Note: the PDK is modified. The flow below ran on IHP SG13G2 with a modified .lib file, in which the cells' delays, pin capacitances and power were randomly rescaled. The results are therefore not those of the original IHP SG13G2. The other PDK files (.lef, .gds, wire RC) are unchanged.

File: src/rtl/key_debounce_multi.sv
// key_debounce_multi: per-channel two-flop sync, counter debounce and press/release/long-press pulses.
module key_debounce_multi #(
  parameter int KEY_NUM    = 4,
  parameter int CNT_MAX    = 999999,
  parameter int LONG_MAX   = 49999999,
  parameter int CNT_W      = 26,
  parameter int ACTIVE_LOW = 1
) (
  input  logic               clk_50,
  input  logic               rst_n,
  input  logic [KEY_NUM-1:0] key_in,
  output logic [KEY_NUM-1:0] key_flag,
  output logic [KEY_NUM-1:0] key_release,
  output logic [KEY_NUM-1:0] key_long,
  output logic [KEY_NUM-1:0] key_state
);
  localparam logic [KEY_NUM-1:0] REL_RAW = (ACTIVE_LOW != 0) ? '1 : '0;
  localparam logic [CNT_W-1:0] CMAX = CNT_W'(CNT_MAX);
  localparam logic [CNT_W-1:0] LMAX = CNT_W'(LONG_MAX);
  logic [KEY_NUM-1:0] sync1_q, sync2_q, stable_q, stable_d, pressed;
  logic [KEY_NUM-1:0] flag_q, flag_d, rel_q, rel_d, long_q, long_d;
  logic [CNT_W-1:0]   cnt_q [KEY_NUM];
  logic [CNT_W-1:0]   cnt_d [KEY_NUM];
  logic [CNT_W-1:0]   lcnt_q [KEY_NUM];
  logic [CNT_W-1:0]   lcnt_d [KEY_NUM];
  // sync flops hold raw key levels; stable and everything after are 1 = pressed
  assign pressed = (ACTIVE_LOW != 0) ? ~sync2_q : sync2_q;
  always_comb begin
    stable_d = stable_q;
    flag_d   = '0;
    rel_d    = '0;
    long_d   = '0;
    for (int i = 0; i < KEY_NUM; i++) begin
      cnt_d[i]    = '0;
      lcnt_d[i]   = '0;
      stable_d[i] = (pressed[i] != stable_q[i] && cnt_q[i] == CMAX) ? pressed[i] : stable_q[i];
      cnt_d[i]    = (pressed[i] != stable_q[i] && cnt_q[i] != CMAX) ? cnt_q[i] + 1'b1 : '0;
      flag_d[i]   = pressed[i] && !stable_q[i] && cnt_q[i] == CMAX;
      rel_d[i]    = !pressed[i] && stable_q[i] && cnt_q[i] == CMAX;
      lcnt_d[i]   = !stable_q[i] ? '0 : (lcnt_q[i] == LMAX ? LMAX : lcnt_q[i] + 1'b1);
      long_d[i]   = stable_q[i] && lcnt_q[i] == LMAX - 1'b1;
    end
  end
  always_ff @(posedge clk_50 or negedge rst_n) begin
    if (!rst_n) begin
      sync1_q  <= REL_RAW;
      sync2_q  <= REL_RAW;
      stable_q <= '0;
      flag_q   <= '0;
      rel_q    <= '0;
      long_q   <= '0;
      for (int i = 0; i < KEY_NUM; i++) begin
        cnt_q[i]  <= '0;
        lcnt_q[i] <= '0;
      end
    end else begin
      sync1_q  <= key_in;
      sync2_q  <= sync1_q;
      stable_q <= stable_d;
      flag_q   <= flag_d;
      rel_q    <= rel_d;
      long_q   <= long_d;
      for (int i = 0; i < KEY_NUM; i++) begin
        cnt_q[i]  <= cnt_d[i];
        lcnt_q[i] <= lcnt_d[i];
      end
    end
  end
  assign key_flag    = flag_q;
  assign key_release = rel_q;
  assign key_long    = long_q;
  assign key_state   = stable_q;
endmodule

File: config.mk
export PLATFORM = ihp-sg13g2
export DESIGN_NAME = key_debounce_multi
export DESIGN_NICKNAME = d
export VERILOG_FILES = /design/src/rtl/key_debounce_multi.sv
export SDC_FILE = /design/constraint.sdc
export NUM_CORES = 1
export LEC_CHECK = 0
export BUFFER_PORTS_ARGS = -buffer_cell sg13g2_buf_2
export CAP_MARGIN = 40
export CORE_MARGIN = 25
export CORE_UTILIZATION = 30
export DETAILED_ROUTE_END_ITERATION = 16
export LIB_FILES = /design/modified/sg13g2_stdcell_typ_1p20V_25C.lib
export SLEW_MARGIN = 10
export SYNTH_ARGS = -nofsm -noshare
export SYNTH_HDL_FRONTEND = slang
export SYNTH_SLANG_ARGS = --single-unit
File: constraint.sdc
create_clock -name clk_50 -period 3.6 [get_ports clk_50]
set_clock_uncertainty 0.2 [all_clocks]
set_input_delay 0.18 -clock clk_50 [delete_from_list [all_inputs] [get_ports clk_50]]
set_output_delay 0.18 -clock clk_50 [all_outputs]
set_load 0.01 [all_outputs]
File: ihp-sg13g2_excerpts/config.mk
# Some lines of ihp-sg13g2/config.mk
# A value set with ?= is a default, which the design's own settings replace.
export DONT_USE_CELLS += \
sg13g2_lgcp_1 \
sg13g2_sighold \
sg13g2_slgcp_1 \
sg13g2_dfrbp_2
export MIN_ROUTING_LAYER    ?= Metal2
export MAX_ROUTING_LAYER    ?= Metal5
File: ihp-sg13g2_excerpts/tech.lef
# Some lines of ihp-sg13g2/lef/sg13g2_tech.lef
LAYER Metal1
  TYPE ROUTING ;
  DIRECTION HORIZONTAL ;
  PITCH 0.42 ;
  WIDTH 0.16 ;
END Metal1
LAYER Metal2
  TYPE ROUTING ;
  DIRECTION VERTICAL ;
  PITCH 0.48 ;
  WIDTH 0.20 ;
END Metal2
LAYER Metal3
  TYPE ROUTING ;
  DIRECTION HORIZONTAL ;
  PITCH 0.42 ;
  WIDTH 0.20 ;
END Metal3
LAYER Metal4
  TYPE ROUTING ;
  DIRECTION VERTICAL ;
  PITCH 0.48 ;
  WIDTH 0.20 ;
END Metal4
LAYER Metal5
  TYPE ROUTING ;
  DIRECTION HORIZONTAL ;
  PITCH 0.42 ;
  WIDTH 0.20 ;
END Metal5
# Some lines of ihp-sg13g2/lef/sg13g2_stdcell.lef
SITE CoreSite
  CLASS CORE ;
  SIZE 0.48 BY 3.78 ;
END CoreSite
File: ihp-sg13g2_excerpts/setRC.tcl
# Some lines of ihp-sg13g2/setRC.tcl
# kohm/um and pF/um, for estimates until the routed wires are extracted.
set_layer_rc -layer Metal2 -resistance 2.53519E-03 -capacitance 1.69121E-04
set_layer_rc -layer Metal3 -resistance 1.54329E-03 -capacitance 1.82832E-04
set_layer_rc -layer Metal4 -resistance 6.31424E-04 -capacitance 1.66454E-04
set_layer_rc -layer Metal5 -resistance 6.84051E-04 -capacitance 8.57431E-05
set_wire_rc -signal -resistance 2.07259E-03 -capacitance 1.73072E-04
set_wire_rc -clock -resistance 2.48603E-03 -capacitance 1.44812E-04
File: ihp-sg13g2_excerpts/modified/cells.lib
/* modified .lib: these are not the original PDK's values */
/* Excerpt of the modified library that the flow read. It holds, for a selection of cell families,
   the type with the most instances after synthesis of the first run. It also covers part of the
   worst setup path after synthesis of the first run. Some of that path's arcs have their delay
   table, with only the index points near the path's slews and loads. The other tables are samples,
   cut to their first index points. Other cells, attributes and tables are omitted. */
/* /design/modified/sg13g2_stdcell_typ_1p20V_25C.lib (modified) */
library (sg13g2_stdcell_typ_1p20V_25C) {
  delay_model : table_lookup;
  capacitive_load_unit (1,pf);
  leakage_power_unit : "1pW";
  time_unit : "1ns";
  voltage_unit : "1V";
  nom_voltage : 1.2;
  power_lut_template (POWER_7x7ds1) {
    variable_1 : input_transition_time;
    variable_2 : total_output_net_capacitance;
  }
  lu_table_template (TIMING_DELAY_7x7ds1) {
    variable_1 : input_net_transition;
    variable_2 : total_output_net_capacitance;
  }
  power_lut_template (passive_POWER_7x1ds1) {
    variable_1 : input_transition_time;
  }
  cell (sg13g2_a21oi_1) {
    area : 9.072;
    cell_leakage_power : 249.56;
    pin (Y) {
      direction : "output";
      function : "!((A1*A2)+B1)";
      timing () {
        related_pin : "A1";
        timing_sense : negative_unate;
        timing_type : combinational;
        cell_rise (TIMING_DELAY_7x7ds1) {
          index_1 ("0.0186, 0.0966");
          index_2 ("0.001, 0.0234");
          values ( \
            "0.0544158, 0.207295", \
            "0.0842714, 0.244948" \
          );
        }
      }
    }
    pin (A1) {
      direction : "input";
      capacitance : 0.00277281;
    }
    pin (A2) {
      direction : "input";
      capacitance : 0.00280553;
    }
    pin (B1) {
      direction : "input";
      capacitance : 0.00264803;
    }
  }
  cell (sg13g2_and2_1) {
    area : 9.072;
    cell_leakage_power : 316.503;
    pin (X) {
      direction : "output";
      function : "(A*B)";
    }
    pin (A) {
      direction : "input";
      capacitance : 0.00213575;
    }
    pin (B) {
      direction : "input";
      capacitance : 0.00213034;
    }
  }
  cell (sg13g2_and4_1) {
    area : 14.5152;
    pin (X) {
      direction : "output";
      function : "(A*B*C*D)";
      timing () {
        related_pin : "B";
        timing_sense : positive_unate;
        timing_type : combinational;
        cell_rise (TIMING_DELAY_7x7ds1) {
          index_1 ("0.0186, 0.0966");
          index_2 ("0.001, 0.0234");
          values ( \
            "0.130135, 0.215013", \
            "0.160187, 0.245356" \
          );
        }
      }
    }
    pin (A) {
      direction : "input";
      capacitance : 0.00199061;
    }
    pin (B) {
      direction : "input";
      capacitance : 0.00209646;
    }
    pin (C) {
      direction : "input";
      capacitance : 0.0020926;
    }
    pin (D) {
      direction : "input";
      capacitance : 0.00209929;
    }
  }
  cell (sg13g2_buf_1) {
    area : 7.2576;
    cell_leakage_power : 283.515;
    pin (X) {
      direction : "output";
      function : "A";
    }
    pin (A) {
      direction : "input";
      capacitance : 0.00224076;
    }
  }
  cell (sg13g2_buf_8) {
    area : 23.5872;
    pin (X) {
      direction : "output";
      function : "A";
      timing () {
        related_pin : "A";
        timing_sense : positive_unate;
        timing_type : combinational;
        cell_rise (TIMING_DELAY_7x7ds1) {
          index_1 ("0.0186, 0.0966");
          index_2 ("0.001, 0.1872");
          values ( \
            "0.0865991, 0.199502", \
            "0.145202, 0.259927" \
          );
        }
      }
    }
    pin (A) {
      direction : "input";
      capacitance : 0.00848012;
    }
  }
  cell (sg13g2_dfrbpq_1) {
    area : 48.9888;
    cell_leakage_power : 1072.08;
    pin (Q) {
      direction : "output";
      function : "IQ";
      timing () {
        related_pin : "CLK";
        timing_sense : non_unate;
        timing_type : rising_edge;
        cell_rise (TIMING_DELAY_7x7ds1) {
          index_1 ("0.0186, 0.0966");
          index_2 ("0.001, 0.0234");
          values ( \
            "0.237594, 0.336765", \
            "0.294702, 0.394747" \
          );
        }
      }
    }
    pin (CLK) {
      direction : "input";
      capacitance : 0.00282507;
      internal_power () {
        rise_power (passive_POWER_7x1ds1) {
          index_1 ("0.0186, 0.0966");
          values ( \
            "0.00950025, 0.00916803" \
          );
        }
      }
    }
    pin (D) {
      direction : "input";
      capacitance : 0.00144801;
    }
    pin (RESET_B) {
      direction : "input";
      capacitance : 0.00518839;
    }
    ff (IQ,IQN) {
      clear : "RESET_B'";
      clocked_on : "CLK";
      next_state : "D";
    }
  }
  cell (sg13g2_inv_1) {
    area : 5.4432;
    cell_leakage_power : 105.215;
    pin (Y) {
      direction : "output";
      function : "!(A)";
      timing () {
        related_pin : "A";
        timing_sense : negative_unate;
        timing_type : combinational;
        cell_rise (TIMING_DELAY_7x7ds1) {
          index_1 ("0.0186, 0.0966");
          index_2 ("0.001, 0.0234");
          values ( \
            "0.0335205, 0.138382", \
            "0.0649284, 0.207628" \
          );
        }
      }
    }
    pin (A) {
      direction : "input";
      capacitance : 0.0028101;
    }
  }
  cell (sg13g2_mux2_1) {
    area : 18.144;
    cell_leakage_power : 613.384;
    pin (X) {
      direction : "output";
      function : "(!S*A0)+(S*A1)";
      timing () {
        related_pin : "A0";
        timing_sense : positive_unate;
        timing_type : combinational;
        cell_rise (TIMING_DELAY_7x7ds1) {
          index_1 ("0.0186, 0.0966, 0.174");
          index_2 ("0.001, 0.0234, 0.039");
          values ( \
            "0.0917597, 0.173782, 0.225339", \
            "0.133007, 0.215416, 0.267085", \
            "0.161076, 0.244522, 0.296357" \
          );
        }
      }
    }
    pin (A0) {
      direction : "input";
      capacitance : 0.00325324;
    }
    pin (A1) {
      direction : "input";
      capacitance : 0.00337499;
    }
    pin (S) {
      direction : "input";
      capacitance : 0.00590886;
    }
  }
  cell (sg13g2_nand2_1) {
    area : 7.2576;
    cell_leakage_power : 134.055;
    pin (Y) {
      direction : "output";
      function : "!(A*B)";
    }
    pin (A) {
      direction : "input";
      capacitance : 0.00279935;
    }
    pin (B) {
      direction : "input";
      capacitance : 0.00288878;
    }
  }
  cell (sg13g2_nand3_1) {
    area : 9.072;
    pin (Y) {
      direction : "output";
      function : "!(A*B*C)";
      timing () {
        related_pin : "C";
        timing_sense : negative_unate;
        timing_type : combinational;
        cell_fall (TIMING_DELAY_7x7ds1) {
          index_1 ("0.0186, 0.0966, 0.174");
          index_2 ("0.001, 0.0234, 0.039");
          values ( \
            "0.0565796, 0.190588, 0.282589", \
            "0.082064, 0.221525, 0.314019", \
            "0.0988901, 0.247681, 0.341394" \
          );
        }
      }
    }
    pin (A) {
      direction : "input";
      capacitance : 0.00279338;
    }
    pin (B) {
      direction : "input";
      capacitance : 0.00291921;
    }
    pin (C) {
      direction : "input";
      capacitance : 0.00288979;
    }
  }
  cell (sg13g2_nor2_1) {
    area : 7.2576;
    cell_leakage_power : 151.75;
    pin (Y) {
      direction : "output";
      function : "!(A+B)";
      timing () {
        related_pin : "A";
        timing_sense : negative_unate;
        timing_type : combinational;
        cell_fall (TIMING_DELAY_7x7ds1) {
          index_1 ("0.0186, 0.0966, 0.174");
          index_2 ("0.001, 0.0234, 0.039");
          values ( \
            "0.0372176, 0.113456, 0.16466", \
            "0.0761263, 0.182406, 0.237428", \
            "0.0984391, 0.234795, 0.299035" \
          );
        }
      }
      internal_power () {
        related_pin : "B";
        rise_power (POWER_7x7ds1) {
          index_1 ("0.0186, 0.0966");
          index_2 ("0.001, 0.0234");
          values ( \
            "0.00287702, 0.00341514", \
            "0.00276958, 0.0030889" \
          );
        }
      }
    }
    pin (A) {
      direction : "input";
      capacitance : 0.00349678;
    }
    pin (B) {
      direction : "input";
      capacitance : 0.00335692;
    }
  }
  cell (sg13g2_o21ai_1) {
    area : 9.072;
    cell_leakage_power : 290.006;
    pin (Y) {
      direction : "output";
      function : "!((A1+A2)*B1)";
      timing () {
        related_pin : "A1";
        timing_sense : negative_unate;
        timing_type : combinational;
        cell_rise (TIMING_DELAY_7x7ds1) {
          index_1 ("0.0186, 0.0966, 0.174");
          index_2 ("0.001, 0.0234");
          values ( \
            "0.0848887, 0.284006", \
            "0.121092, 0.325161", \
            "0.144633, 0.360382" \
          );
        }
      }
    }
    pin (A1) {
      direction : "input";
      capacitance : 0.00323669;
    }
    pin (A2) {
      direction : "input";
      capacitance : 0.00320698;
    }
    pin (B1) {
      direction : "input";
      capacitance : 0.00308124;
    }
  }
  cell (sg13g2_or2_1) {
    area : 9.072;
    cell_leakage_power : 145.917;
    pin (X) {
      direction : "output";
      function : "(A+B)";
      timing () {
        related_pin : "B";
        timing_sense : positive_unate;
        timing_type : combinational;
        cell_rise (TIMING_DELAY_7x7ds1) {
          index_1 ("0.174, 0.3294");
          index_2 ("0.001, 0.0234");
          values ( \
            "0.1563, 0.253689", \
            "0.199262, 0.301683" \
          );
        }
      }
    }
    pin (A) {
      direction : "input";
      capacitance : 0.001975;
    }
    pin (B) {
      direction : "input";
      capacitance : 0.0018377;
    }
  }
  cell (sg13g2_xor2_1) {
    area : 14.5152;
    cell_leakage_power : 415.838;
    pin (X) {
      direction : "output";
      function : "(A^B)";
      timing () {
        related_pin : "A";
        timing_sense : non_unate;
        timing_type : combinational;
        cell_rise (TIMING_DELAY_7x7ds1) {
          index_1 ("0.0186, 0.0966, 0.174");
          index_2 ("0.001, 0.0234, 0.039");
          values ( \
            "0.0833912, 0.270747, 0.399067", \
            "0.124022, 0.317749, 0.446486", \
            "0.148887, 0.357315, 0.48713" \
          );
        }
      }
      internal_power () {
        related_pin : "B";
        rise_power (POWER_7x7ds1) {
          index_1 ("0.0186, 0.0966");
          index_2 ("0.001, 0.0234, 0.039");
          values ( \
            "0.00682783, 0.00642551, 0.00621752", \
            "0.00615823, 0.00610489, 0.00597051" \
          );
        }
      }
    }
    pin (A) {
      direction : "input";
      capacitance : 0.00551546;
    }
    pin (B) {
      direction : "input";
      capacitance : 0.00493019;
    }
  }
}
Results with the modified .lib:
After elaboration in Yosys (flattened, before gate mapping)
Cells that the tools add are included.
{"block": "totals", "register_bits": 232, "wordCells": 94, "output_inout_bits": 16}
{"block": "op_classes", "muxes": 12, "addsub": 8, "eq_ne": 20, "reduce_logical": 36, "bitwise": 1}
{"operator": "26-bit two-way mux", "n": 12}
{"operator": "26-bit by 1-bit adder with 26-bit output (second input constant)", "n": 8}
{"operator": "26-bit equality test (second input constant)", "n": 8}
{"operator": "26-bit by 20-bit equality test with 1-bit output (second input constant)", "n": 4}
{"operator": "26-bit by 20-bit != test with 1-bit output (second input constant)", "n": 4}
{"operator": "1-bit logical AND", "n": 28}
{"operator": "1-bit zero test", "n": 8}
{"operator": "1-bit != test", "n": 4}
{"operator": "4-bit inverter", "n": 1}

Longest topological paths before layout
Gate-level depths: netlist of the first run.
{"block": "depth", "word_depth": 4, "ltp_mapped": 10}

Least setup slack after synthesis of the first run
No wires, ideal clock.
{"block": "synth_timing", "kind": "flip-flop to flip-flop", "start": "reg cnt_q[52] in the netlist's numbering", "end": "reg cnt_q[68] in the netlist's numbering", "path_buffers": 4, "arrival_ns": 1.684, "setup_ns": 0.201, "path_stages_with_launch": 10, "required_time_ns": 3.199, "period_less_slack_ns": 2.085, "slack_ns": 1.515, "cell_sequence": "dfrbpq_1 -> buf_8 -> and4_1 -> buf_8 -> nand3_1 -> nor4_2 -> or2_1 -> buf_8 -> buf_16 -> nor2_1"}
{"element": "from (decl)", "line_no": "22", "text": "logic [CNT_W-1:0] cnt_q [KEY_NUM];"}
{"element": "from (signal, indexed assignment)", "line_no": "64", "text": "cnt_q[i] <= cnt_d[i];"}

Cells and area after synthesis of the first run, for the excerpt's cell types
{"cell_type": "dfrbpq_1", "n": 232, "total_area_um2": 11365.4}
{"cell_type": "nor2_1", "n": 181, "total_area_um2": 1313.6}
{"cell_type": "xor2_1", "n": 101, "total_area_um2": 1466.0}
{"cell_type": "nand2_1", "n": 68, "total_area_um2": 493.5}
{"cell_type": "nand3_1", "n": 63, "total_area_um2": 571.5}
{"cell_type": "buf_1", "n": 58, "total_area_um2": 420.9}
{"cell_type": "and2_1", "n": 42, "total_area_um2": 381.0}
{"cell_type": "a21oi_1", "n": 40, "total_area_um2": 362.9}
{"cell_type": "inv_1", "n": 36, "total_area_um2": 196.0}
{"cell_type": "and4_1", "n": 28, "total_area_um2": 406.4}
{"cell_type": "o21ai_1", "n": 17, "total_area_um2": 154.2}
{"cell_type": "buf_8", "n": 12, "total_area_um2": 283.0}
{"cell_type": "or2_1", "n": 9, "total_area_um2": 81.6}
{"cell_type": "mux2_1", "n": 3, "total_area_um2": 54.4}
{"cell_type": "types not in the excerpt (16)", "n": 272, "total_area_um2": 3360.3}
{"cell_type": "total", "n": 1162, "total_area_um2": 20911.0}

Slew, load and delay along the worst setup path after synthesis of the first run
No wires, ideal clock.
{"block": "synth_launch", "kind": "flip-flop to flip-flop", "launch_clk_at_ns": 0.0000}
{"cell_type": "dfrbpq_1", "arc": "CLK -> Q", "edges": "rise -> rise", "input_transition_ns": 0.0000, "load_cap_pF": 0.0086, "arc_delay_ns": 0.2576}
{"cell_type": "buf_8", "arc": "A -> X", "edges": "rise -> rise", "input_transition_ns": 0.0705, "load_cap_pF": 0.0195, "arc_delay_ns": 0.1370}
{"cell_type": "and4_1", "arc": "B -> X", "edges": "rise -> rise", "input_transition_ns": 0.0398, "load_cap_pF": 0.0086, "arc_delay_ns": 0.1672}
{"cell_type": "buf_8", "arc": "A -> X", "edges": "rise -> rise", "input_transition_ns": 0.0625, "load_cap_pF": 0.0139, "arc_delay_ns": 0.1275}
{"cell_type": "nand3_1", "arc": "C -> Y", "edges": "rise -> fall", "input_transition_ns": 0.0351, "load_cap_pF": 0.0114, "arc_delay_ns": 0.1250}
{"cell_type": "nor4_2", "arc": "B -> Y", "edges": "fall -> rise", "input_transition_ns": 0.1276, "load_cap_pF": 0.0126, "arc_delay_ns": 0.3091}
{"cell_type": "or2_1", "arc": "B -> X", "edges": "rise -> rise", "input_transition_ns": 0.2562, "load_cap_pF": 0.0086, "arc_delay_ns": 0.2131}
{"cell_type": "buf_8", "arc": "A -> X", "edges": "rise -> rise", "input_transition_ns": 0.0758, "load_cap_pF": 0.0548, "arc_delay_ns": 0.1626}
{"cell_type": "buf_16", "arc": "A -> X", "edges": "rise -> rise", "input_transition_ns": 0.0659, "load_cap_pF": 0.0409, "arc_delay_ns": 0.1345}
{"cell_type": "nor2_1", "arc": "A -> Y", "edges": "rise -> fall", "input_transition_ns": 0.0407, "load_cap_pF": 0.0015, "arc_delay_ns": 0.0500}
{"block": "synth_path_end", "arrival_ns": 1.6836, "required_time_ns": 3.1990, "slack_ns": 1.5154}

Results with the modified .lib:
==> results of run 1 <==
[state kept, by name, indices dropped and copies added, names as in the netlist]
signal / cells
cnt_q: 104
key_flag: 4
key_long: 4
key_release: 4
key_state: 4
lcnt_q: 104
sync1_q: 4
sync2_q: 4
[per-layer routing]
layer | vias up | routed length (µm) | share of wire [%]
Metal3 | 51 | 12100 | 44
Metal1 | 4169 | - | -
Metal4 | 0 | 174 | 0.63
Metal2 | 3521 | 15200 | 55
Metal5 | - | 0 | 0
[metrics by stage]
| step | utilization [%] | power, mW | setup slack [ps] | std cells | hold slack, ps |
|---|---|---|---|---|---|
| 2_1_floorplan | - | 3.08 | 1520 | 1162 | 61.7 |
| 3_3_place_gp | 30.1 | 3.12 | 1100 | 1168 | 83.9 |
| 3_5_place_dp | 30.1 | 3.12 | 972 | 1168 | 84.2 |
| 4_1_cts | 32.6 | 5.64 | 975 | 1213 | 101 |
| 5_1_grt | 32.6 | 5.74 | 775 | 1213 | 106 |
| 6_report | 32.6 | 5.61 | 1010 | 1213 | 101 |
[Yosys cell counts]
library cell and instances:
nor2b_1 3, a21oi_1 40, xor2_1 101, dfrbpq_1 232, nand3b_1 1, nand2_1 68, buf_8 12, nor2_1 181
mux2_1 3, nor3_1 26, or3_1 7, inv_1 36, buf_2 12, buf_1 58, a21o_1 4, buf_16 2
and4_1 28, nand4_1 66, and3_1 17, nor4_2 5, nand3_1 63, o21ai_1 17, xnor2_1 77, nor4_1 34
buf_4 7, nand2b_1 7, and2_1 42, nor3_2 1, nor2_2 3, or2_1 9
[power by group]
| group | internal (mW) | switching, mW | total, mW |
|---|---|---|---|
| clock network | 1.78 | 0.739 | 2.53 |
| registers | 3.00 | 0.00956 | 3.01 |
| logic | 0.0225 | 0.0522 | 0.0748 |
| total | 4.80 | 0.801 | 5.61 |
[path summary, 6_finish.rpt]
kind,end
setup / recovery,cnt_q[49]
hold / removal,sync2_q[1]
setup reg to reg,cnt_q[49]
hold reg to reg,sync2_q[1]
max in group asynchronous,cnt_q[14]
min in group asynchronous,lcnt_q[79]
[repair_timing]
action | in CTS | in global routing
hold buffers | 4 | 0
setup buffers | 0 | 0
endpoints found under the hold margin | 4 | 0
[cell families (layout without fill, tap and decap cells)]
kind of cell / Yosys count / in the layout / share of synthesized area [%]
flip-flops: 232 / 232 / 54.4
buffers and inverters: 127 / 178 / 5.74
XOR/XNOR: 178 / 178 / 12.4
AO/OA/AOI/OAI: 61 / 61 / 2.72
AND/OR/NAND/NOR: 561 / 561 / 24.6
multiplexers: 3 / 3 / 0.260
[cell type report]
cell class	count	area [µm²]
clock buffer	41	1660
fill	4423	46300
inverter	36	196
multi-input combinational	803	8340
sequential	232	11400
timing repair buffer	101	815
[worst reg2reg max path, stage delays in order, from the launching register on]
cell      delay [ps]
dfrbpq_1         340
and4_1           270
nand3_1          180
nor4_2           370
or2_1            330
buf_1            310
buf_1            290
nor2_1           110
==> out/results.tsv, run 1 <==
metric	value	unit
yosys.area.top_type_share	54.4	%
finalSetupViolCount	0	
gp_congestion	0.468	
r2r-start	cnt_q[26]	
drive_above_1_share	5.94	%
rows	69	
drtIter0Drc	326	
grt_max_degree	9	
die_area	98600	µm²
design_area	22400	µm²
crit_path_start	cnt_q[26]	
grt-busiest-layer	Metal2	
vias_per_cell	6.38	
area_delta_synth_final	7.05	%
portBuffers	21	
hold_start	sync1_q[1]	
ctsRootBufferMaster	buf_8	
yosys_warnings	1	
final_cell_mix	dfrbpq_1 (232), nor2_1 (181), xor2_1 (101)	
ctsResizeCount	0	
dp_hpwl	19900	µm
cts.sinks	232	
drt_wl_total	27500	µm
synth_cells	1162	
drc	0	
start_kind	flop	
grtUsagemetal3	5.96	%
p_leak	7400	nW
cts_made_buffers	38	
htree_levels	3	
critPathMaxFanout	7	
cp_top_family	simple AND/OR/NAND/NOR gates	
antenna_found_initial	0	
pin_count	22	
wl_per_cell	22.7	µm
cp_slowest_stage_delay	370	ps
critical_path_required	3700	ps
clock_latency	500	ps
crit_path_cell_trace	and4_1, nand3_1, nor4_2, or2_1, buf_1, buf_1, nor2_1	
reg2reg_depth	7	
hold_violations	0	
worstMarginPinSlew	628	ps
peakVddDrop	3650	µV
grt_pass1_vias	8149	
hp-class	reg2reg	
ctsLongestPathBuffers	3	
grt_setup_unrepaired	no	
cp_num_cells	7	
worst-path-buf-inv	2	
drt_pass1_iterations	6	
fmax	0.386	GHz
nNetsFinal	1218	
overflow	0	
p_per_area	251	nW/µm²
ys_seq_area_share	54.4	%
worstSetupEndpointType	flop	
synth.distinct_cells	30	
grt_util_metal2	9.31	%
cts_tree	built	
layout_commonest_cell	dfrbpq_1	
ys_seq_elements	232	
vias	7741	
rrSetupSlack	1010	ps
drv_fanout	0	
die_w	314	µm
grt_util_metal4	0.00433	%
period_needed	2590	ps
max-cap-violations	0	
finalSetupTns	0	ps
grt_use_total	3.74	%
slew_headroom	75.0	%
clkTransAtPathRegs	40	ps
die_y	314	µm
crit_top_cell	buf_1	
critPathSlowestCell	nor4_2	
drt.antenna.violating_nets	0	
period_share	72.0	%
well_tap_count	0	
start_util	30.4	%
criticalPathCategory	reg2reg	
grt_first_pass_wirelength	47400	µm
placed_area	20700	µm²
n_antenna_cell	0	
critPathArrivalTime	2690	ps
syn_avg_cell_area	18.0	µm²
synth_nets	1168	
core_area	68700	µm²
outcome	finished clean	
slew_viol_final	0	
hold_depth	0	
syn-cell-area	20900	µm²
yosys-top-cells-area	dfrbpq_1 (54%), xor2_1 (7.0%), nor2_1 (6.3%), xnor2_1 (5.3%), nand4_1 (3.4%)	
synth_largest_area_cell	dfrbpq_1	
Power figures use the tool's default switching activity.
==> run 2: changes to the inputs <==
Settings changed: ABC_AREA from default to 1.
Clock period 3.6 ns to 2.37 ns, I/O delays scaled along.
Results with the modified .lib:
==> out/results.tsv, run 2 <==
metric	value	unit	change
outcome	finished, violations left		was finished clean
violations	setup timing		
multiInputGateArea	7320	µm²	was 8340 µm²
metal4_wirelength	610	µm	was 174 µm
core_area	67100	µm²	was 68700 µm²
yosys_warnings	1		unchanged
area_delta_synth_final	20.5	%	was 7.05%
synth.most_common_cell	inv_1		was dfrbpq_1
syn-cell-area	20600	µm²	was 20900 µm²
n_antenna_cell	0		unchanged
ctsRootBufferMaster	buf_8		unchanged
nNetsFinal	1696		was 1218
synth_cells	1377		was 1162
grt_use_total	4.29	%	was 3.74%
htree_levels	3		unchanged
p_leak	6790	nW	was 7400 nW
fin_ws	-182	ps	was 1010 ps
reg_top3	cnt_q x104, lcnt_q x104		unchanged
drive_above_1_share	14.5	%	was 5.94%
yosys.area.top_type_share	55.3	%	was 54.4%
fmax	0.392	GHz	was 0.386 GHz
start_kind	flop		unchanged
grt_setup_unrepaired	yes		was no
hold_violations	0		unchanged
antenna_found_initial	0		unchanged
die_w	312	µm	was 314 µm
max-cap-violations	0		unchanged
grt_pass1_vias	9545		was 8149
worstSetupEndpointType	flop		unchanged
grt_first_pass_wirelength	53800	µm	was 47400 µm
gp_congestion	0.464		was 0.468
peakVddDrop	6660	µV	was 3650 µV
start_util	30.6	%	was 30.4%
synth_common_cells	inv_1 (341), dfrbpq_1 (232), nand2_1 (162), nand3_1 (147), a21oi_1 (92)		was dfrbpq_1 (232), nor2_1 (181), xor2_1 (101), xnor2_1 (77), nand2_1 (68)
overflow	0		unchanged
synth_largest_area_cell	dfrbpq_1		unchanged
critPathMaxFanout	4		was 7
period_needed	2550	ps	was 2590 ps
drtIter0Drc	348		was 326
vias_per_cell	5.61		was 6.38
drv_fanout	0		unchanged
dp_hpwl	22500	µm	was 19900 µm
clkTransAtPathRegs	40	ps	about the same
p_per_area	346	nW/µm²	was 251 nW/µm²
grt_max_degree	9		unchanged
clock_latency	500	ps	about the same
wl_metal2	17900	µm	was 15200 µm
criticalPathCategory	reg2reg		unchanged
wl_per_cell	19.0	µm	was 22.7 µm
drc	0		unchanged
synth_nets	1383		was 1168
portBuffers	21		unchanged
drt_wl_total	32200	µm	was 27500 µm
syn_avg_cell_area	14.9	µm²	was 18.0 µm²
vias	9487		was 7741
ys_seq_area_share	55.3	%	was 54.4%
place_inst	1571		was 1168
n_fill_cell	4263		was 4423
cts_made_buffers	38		unchanged
synth.distinct_cells	31		was 30
die_area	97200	µm²	was 98600 µm²
die_y	312	µm	was 314 µm
pin_count	22		unchanged
finalCoreUtilization	36.9	%	was 32.6%
cts.sinks	232		unchanged
slew_headroom	80.6	%	was 75.0%
ys_seq_elements	232		unchanged
well_tap_count	0		unchanged
rows	68		was 69
layout_commonest_cell	inv_1		was dfrbpq_1
final-seq-area	11400	µm²	about the same
finalSetupViolCount	39		was 0
cts_tree	built		unchanged
drt.antenna.violating_nets	0		unchanged
period_share	108	%	was 72.0%
critical_path_required	2480	ps	was 3700 ps
slew_viol_final	0		unchanged
final_cell_mix	inv_1 (316), buf_1 (249), dfrbpq_1 (216)		was dfrbpq_1 (232), nor2_1 (181), xor2_1 (101)
finalNonFillerCells	1691		was 1213
worstMarginPinSlew	487	ps	was 628 ps
yosys-top-cells-area	dfrbpq_1 (55%), inv_1 (9.0%), nand3_1 (6.5%), nand2_1 (5.7%), a21oi_1 (4.1%)		was dfrbpq_1 (54%), xor2_1 (7.0%), nor2_1 (6.3%), xnor2_1 (5.3%), nand4_1 (3.4%)
hp-class	in2async		was reg2reg
synth_flop_cell	dfrbpq_1		unchanged
drt_pass1_iterations	4		was 6
critPathArrivalTime	2660	ps	was 2690 ps
ctsLongestPathBuffers	3		unchanged
routed-wl-metal3	13700	µm	was 12100 µm
==> run 2: final cells by class <==
type	instances	area share [%]
inverters	349	7.97
multi-input cells	765	29.6
clock buffers	41	6.71
repair buffers	304	9.79
flip-flops and latches	232	46.0
==> run 2: per-stage QoR <==
step	total power [mW]	area, µm²	setup slack, ps	hold slack [ps]	setup TNS, ps
2_1_floorplan	4.66	20600	-173	0.153	-2210
3_3_place_gp	4.75	22100	-28.7	85.4	-123
3_5_place_dp	4.76	22100	-98.4	90.5	-874
6_report	8.59	24800	-182	8.38	-2660
5_1_grt	8.82	24800	-416	10.0	-16850
4_1_cts	8.64	24200	-60.4	16.3	-859
==> run 2: critical path, cell delays in order (launching register included) <==
cell	delay (ps)
dfrbpq_2	290
nand3_1	140
nor2_2	140
nand2_2	70
inv_2	60
nand3_1	110
inv_2	80
nand4_1	150
inv_2	90
nand4_1	170
nor2_2	140
nand4_1	230
nor2_2	220
inv_2	100
nand2_2	40
nand3_1	70
inv_1	60
==> run 2: path summary, 6_finish.rpt <==
check | start | end | slack, ps | depth (start not counted)
worst min-delay path | rst_n | lcnt_q[57] | 8 | 3
worst min register to register | sync1_q[1] | sync2_q[1] | 110 | 0
worst max register to register | lcnt_q[83] | lcnt_q[101] | -180 | 16
max in group asynchronous | rst_n | cnt_q[34] | 1150 | 4
worst max-delay path | lcnt_q[83] | lcnt_q[101] | -180 | 16
min in group clk_50 | sync1_q[1] | sync2_q[1] | 110 | 0
==> run 2: kinds of logic (layout without fill, tap and decap cells) <==
logic type	Yosys count	after routing	share of synthesized area [%]
simple gates	605	605	26.4
xor+xnor	19	19	1.34
flops	232	232	55.3
buf+inv	380	694	10.6
compound gates	141	141	6.41
==> run 2: repair_timing <==
action,CTS,global route
hold buffers,4,0
endpoints found under the setup margin,32,110
cloned,0,0
resized for setup,8,103
endpoints found under the hold margin,4,0
pin swaps,21,52
setup buffers,52,45
==> run 2: power by group <==
| part | total [mW] | switching (mW) | internal (mW) |
|---|---|---|---|
| logic | 0.149 | 0.0918 | 0.0565 |
| registers | 4.56 | 0.00580 | 4.55 |
| clock network | 3.88 | 1.16 | 2.71 |
| total | 8.59 | 1.26 | 7.32 |
==> run 2: per-layer routing <==
layer	global-route usage [%]	share of wire, %
Metal2	10.5	56
Metal3	6.97	42
Metal4	0.0348	1.9
Metal5	0	0
==> run 3: changes to the inputs <==
Settings changed: HOLD_SLACK_MARGIN from default to 0.02.
Results with the modified .lib:
==> out/results.tsv, run 3 (synthesis gave the netlist of run 2 again) <==
metric	value	unit	change
fmax	0.393	GHz	was 0.392 GHz
htree_levels	3		unchanged
clock_latency	500	ps	about the same
drtIter0Drc	333		was 348
critPathMaxFanout	4		unchanged
violations	setup timing		unchanged
max-cap-violations	0		unchanged
clkTransAtPathRegs	40	ps	about the same
p_leak	6790	nW	about the same
finalCoreUtilization	36.9	%	about the same
ctsLongestPathBuffers	3		unchanged
critPathSlowestCell	dfrbpq_2		unchanged
fin_ws	-172	ps	was -182 ps
critPathArrivalTime	2650	ps	was 2660 ps
slew_viol_final	0		unchanged
well_tap_count	0		unchanged
vias_per_cell	5.62		was 5.61
die_y	312	µm	unchanged
finalNonFillerCells	1692		was 1691
final_cell_mix	inv_1 (316), buf_1 (249), dfrbpq_1 (216)		unchanged
n_antenna_cell	0		unchanged
outcome	finished, violations left		unchanged
start_kind	flop		unchanged
period_share	107	%	was 108%
drt_pass1_iterations	4		unchanged
layout_commonest_cell	inv_1		unchanged
grt_pass1_vias	9545		unchanged
reg_top3	cnt_q x104, lcnt_q x104		unchanged
ctsRootBufferMaster	buf_8		unchanged
peakVddDrop	6670	µV	was 6660 µV
placed_area	22100	µm²	unchanged
worstMarginPinSlew	469	ps	was 487 ps
core_area	67100	µm²	unchanged
cp_slowest_stage_delay	290	ps	about the same
grt_setup_unrepaired	yes		unchanged
wl_per_cell	19.0	µm	about the same
grt_first_pass_wirelength	53800	µm	about the same
fin_hold_ws	106	ps	was 8.38 ps
grt_use_total	4.29	%	about the same
drive_above_1_share	14.5	%	about the same
pin_count	22		unchanged
design_area	24800	µm²	about the same
criticalPathCategory	reg2reg		unchanged
place_inst	1571		unchanged
area_delta_synth_final	20.6	%	was 20.5%
cts_made_buffers	38		unchanged
finalSetupTns	-2610	ps	was -2660 ps
grt_max_degree	9		unchanged
hold_violations	0		unchanged
hp-class	reg2reg		was in2async
drc	0		unchanged
die_w	312	µm	unchanged
overflow	0		unchanged
worst-path-buf-inv	5		unchanged
gp_congestion	0.464		unchanged
finalSetupViolCount	40		was 39
power	8.59	mW	about the same
drt.antenna.violating_nets	0		unchanged
crit_path_cell_trace	nand3_1, nor2_2, nand2_2, inv_2, nand3_1, inv_2, nand4_1, inv_2, nand4_1, nor2_2, nand4_1, nor2_2, inv_2, nand2_2, nand3_1, inv_1		unchanged
drv_fanout	0		unchanged
n_fill_cell	4262		was 4263
cts.sinks	232		unchanged
cp_top_family	simple AND/OR/NAND/NOR gates		unchanged
period_needed	2540	ps	was 2550 ps
crit_top_cell	inv_2		unchanged
antenna_found_initial	0		unchanged
place_ws	-98.4	ps	unchanged
cts_tree	built		unchanged
start_util	30.6	%	unchanged
vias	9515		was 9487
drt_wl_total	32200	µm	about the same
rows	68		unchanged
portBuffers	21		unchanged
p_per_area	346	nW/µm²	about the same
nNetsFinal	1697		was 1696
critical_path_required	2480	ps	about the same
worstSetupEndpointType	flop		unchanged
slew_headroom	81.3	%	was 80.6%
die_area	97200	µm²	unchanged
dp_hpwl	22500	µm	unchanged
==> run 3: cell types whose count changed in the layout (fill, tap and decap cells not counted), sizes merged <==
cell and delta:
dlygate4sd3 +1
==> run 3: final timing paths <==
| kind | from | to | slack (ps) | depth (start not counted) |
|---|---|---|---|---|
| hold reg to reg | sync1_q[0] | sync2_q[0] | 110 | 0 |
| min in group asynchronous | rst_n | lcnt_q[57] | 590 | 4 |
| setup reg to reg | lcnt_q[83] | lcnt_q[101] | -170 | 16 |
| setup / recovery | lcnt_q[83] | lcnt_q[101] | -170 | 16 |
| hold / removal | sync1_q[0] | sync2_q[0] | 110 | 0 |
| max in group asynchronous | rst_n | cnt_q[34] | 580 | 5 |
==> run 3: final cells by class <==
type | instances | area [µm²] | share of cell area, %
inverters | 349 | 1970 | 7.96
repair buffers | 305 | 2440 | 9.85
flip-flops and latches | 232 | 11400 | 45.9
multi-input cells | 765 | 7320 | 29.5
clock buffers | 41 | 1660 | 6.71
==> run 3: report_power, final <==
part | internal [mW] | switching (mW)
Clock | 2.71 | 1.16
Sequential | 4.55 | 0.00579
Combinational | 0.0575 | 0.0918
==> run 3: what timing repair did <==
item / 4_1_cts / 5_1_grt
setup buffers: 52 / 45
pin swaps: 21 / 52
hold endpoints to repair: 7 / 0
hold buffers: 5 / 0
setup endpoints to repair: 32 / 110
gates resized for setup: 8 / 103
==> run 3: per-layer routing <==
metal,up-vias,track usage [%],wire (µm)
Metal5,-,0,28
Metal4,10,0.0348,625
Metal3,142,6.96,13700
Metal2,4190,10.5,17900
Metal1,5173,-,-
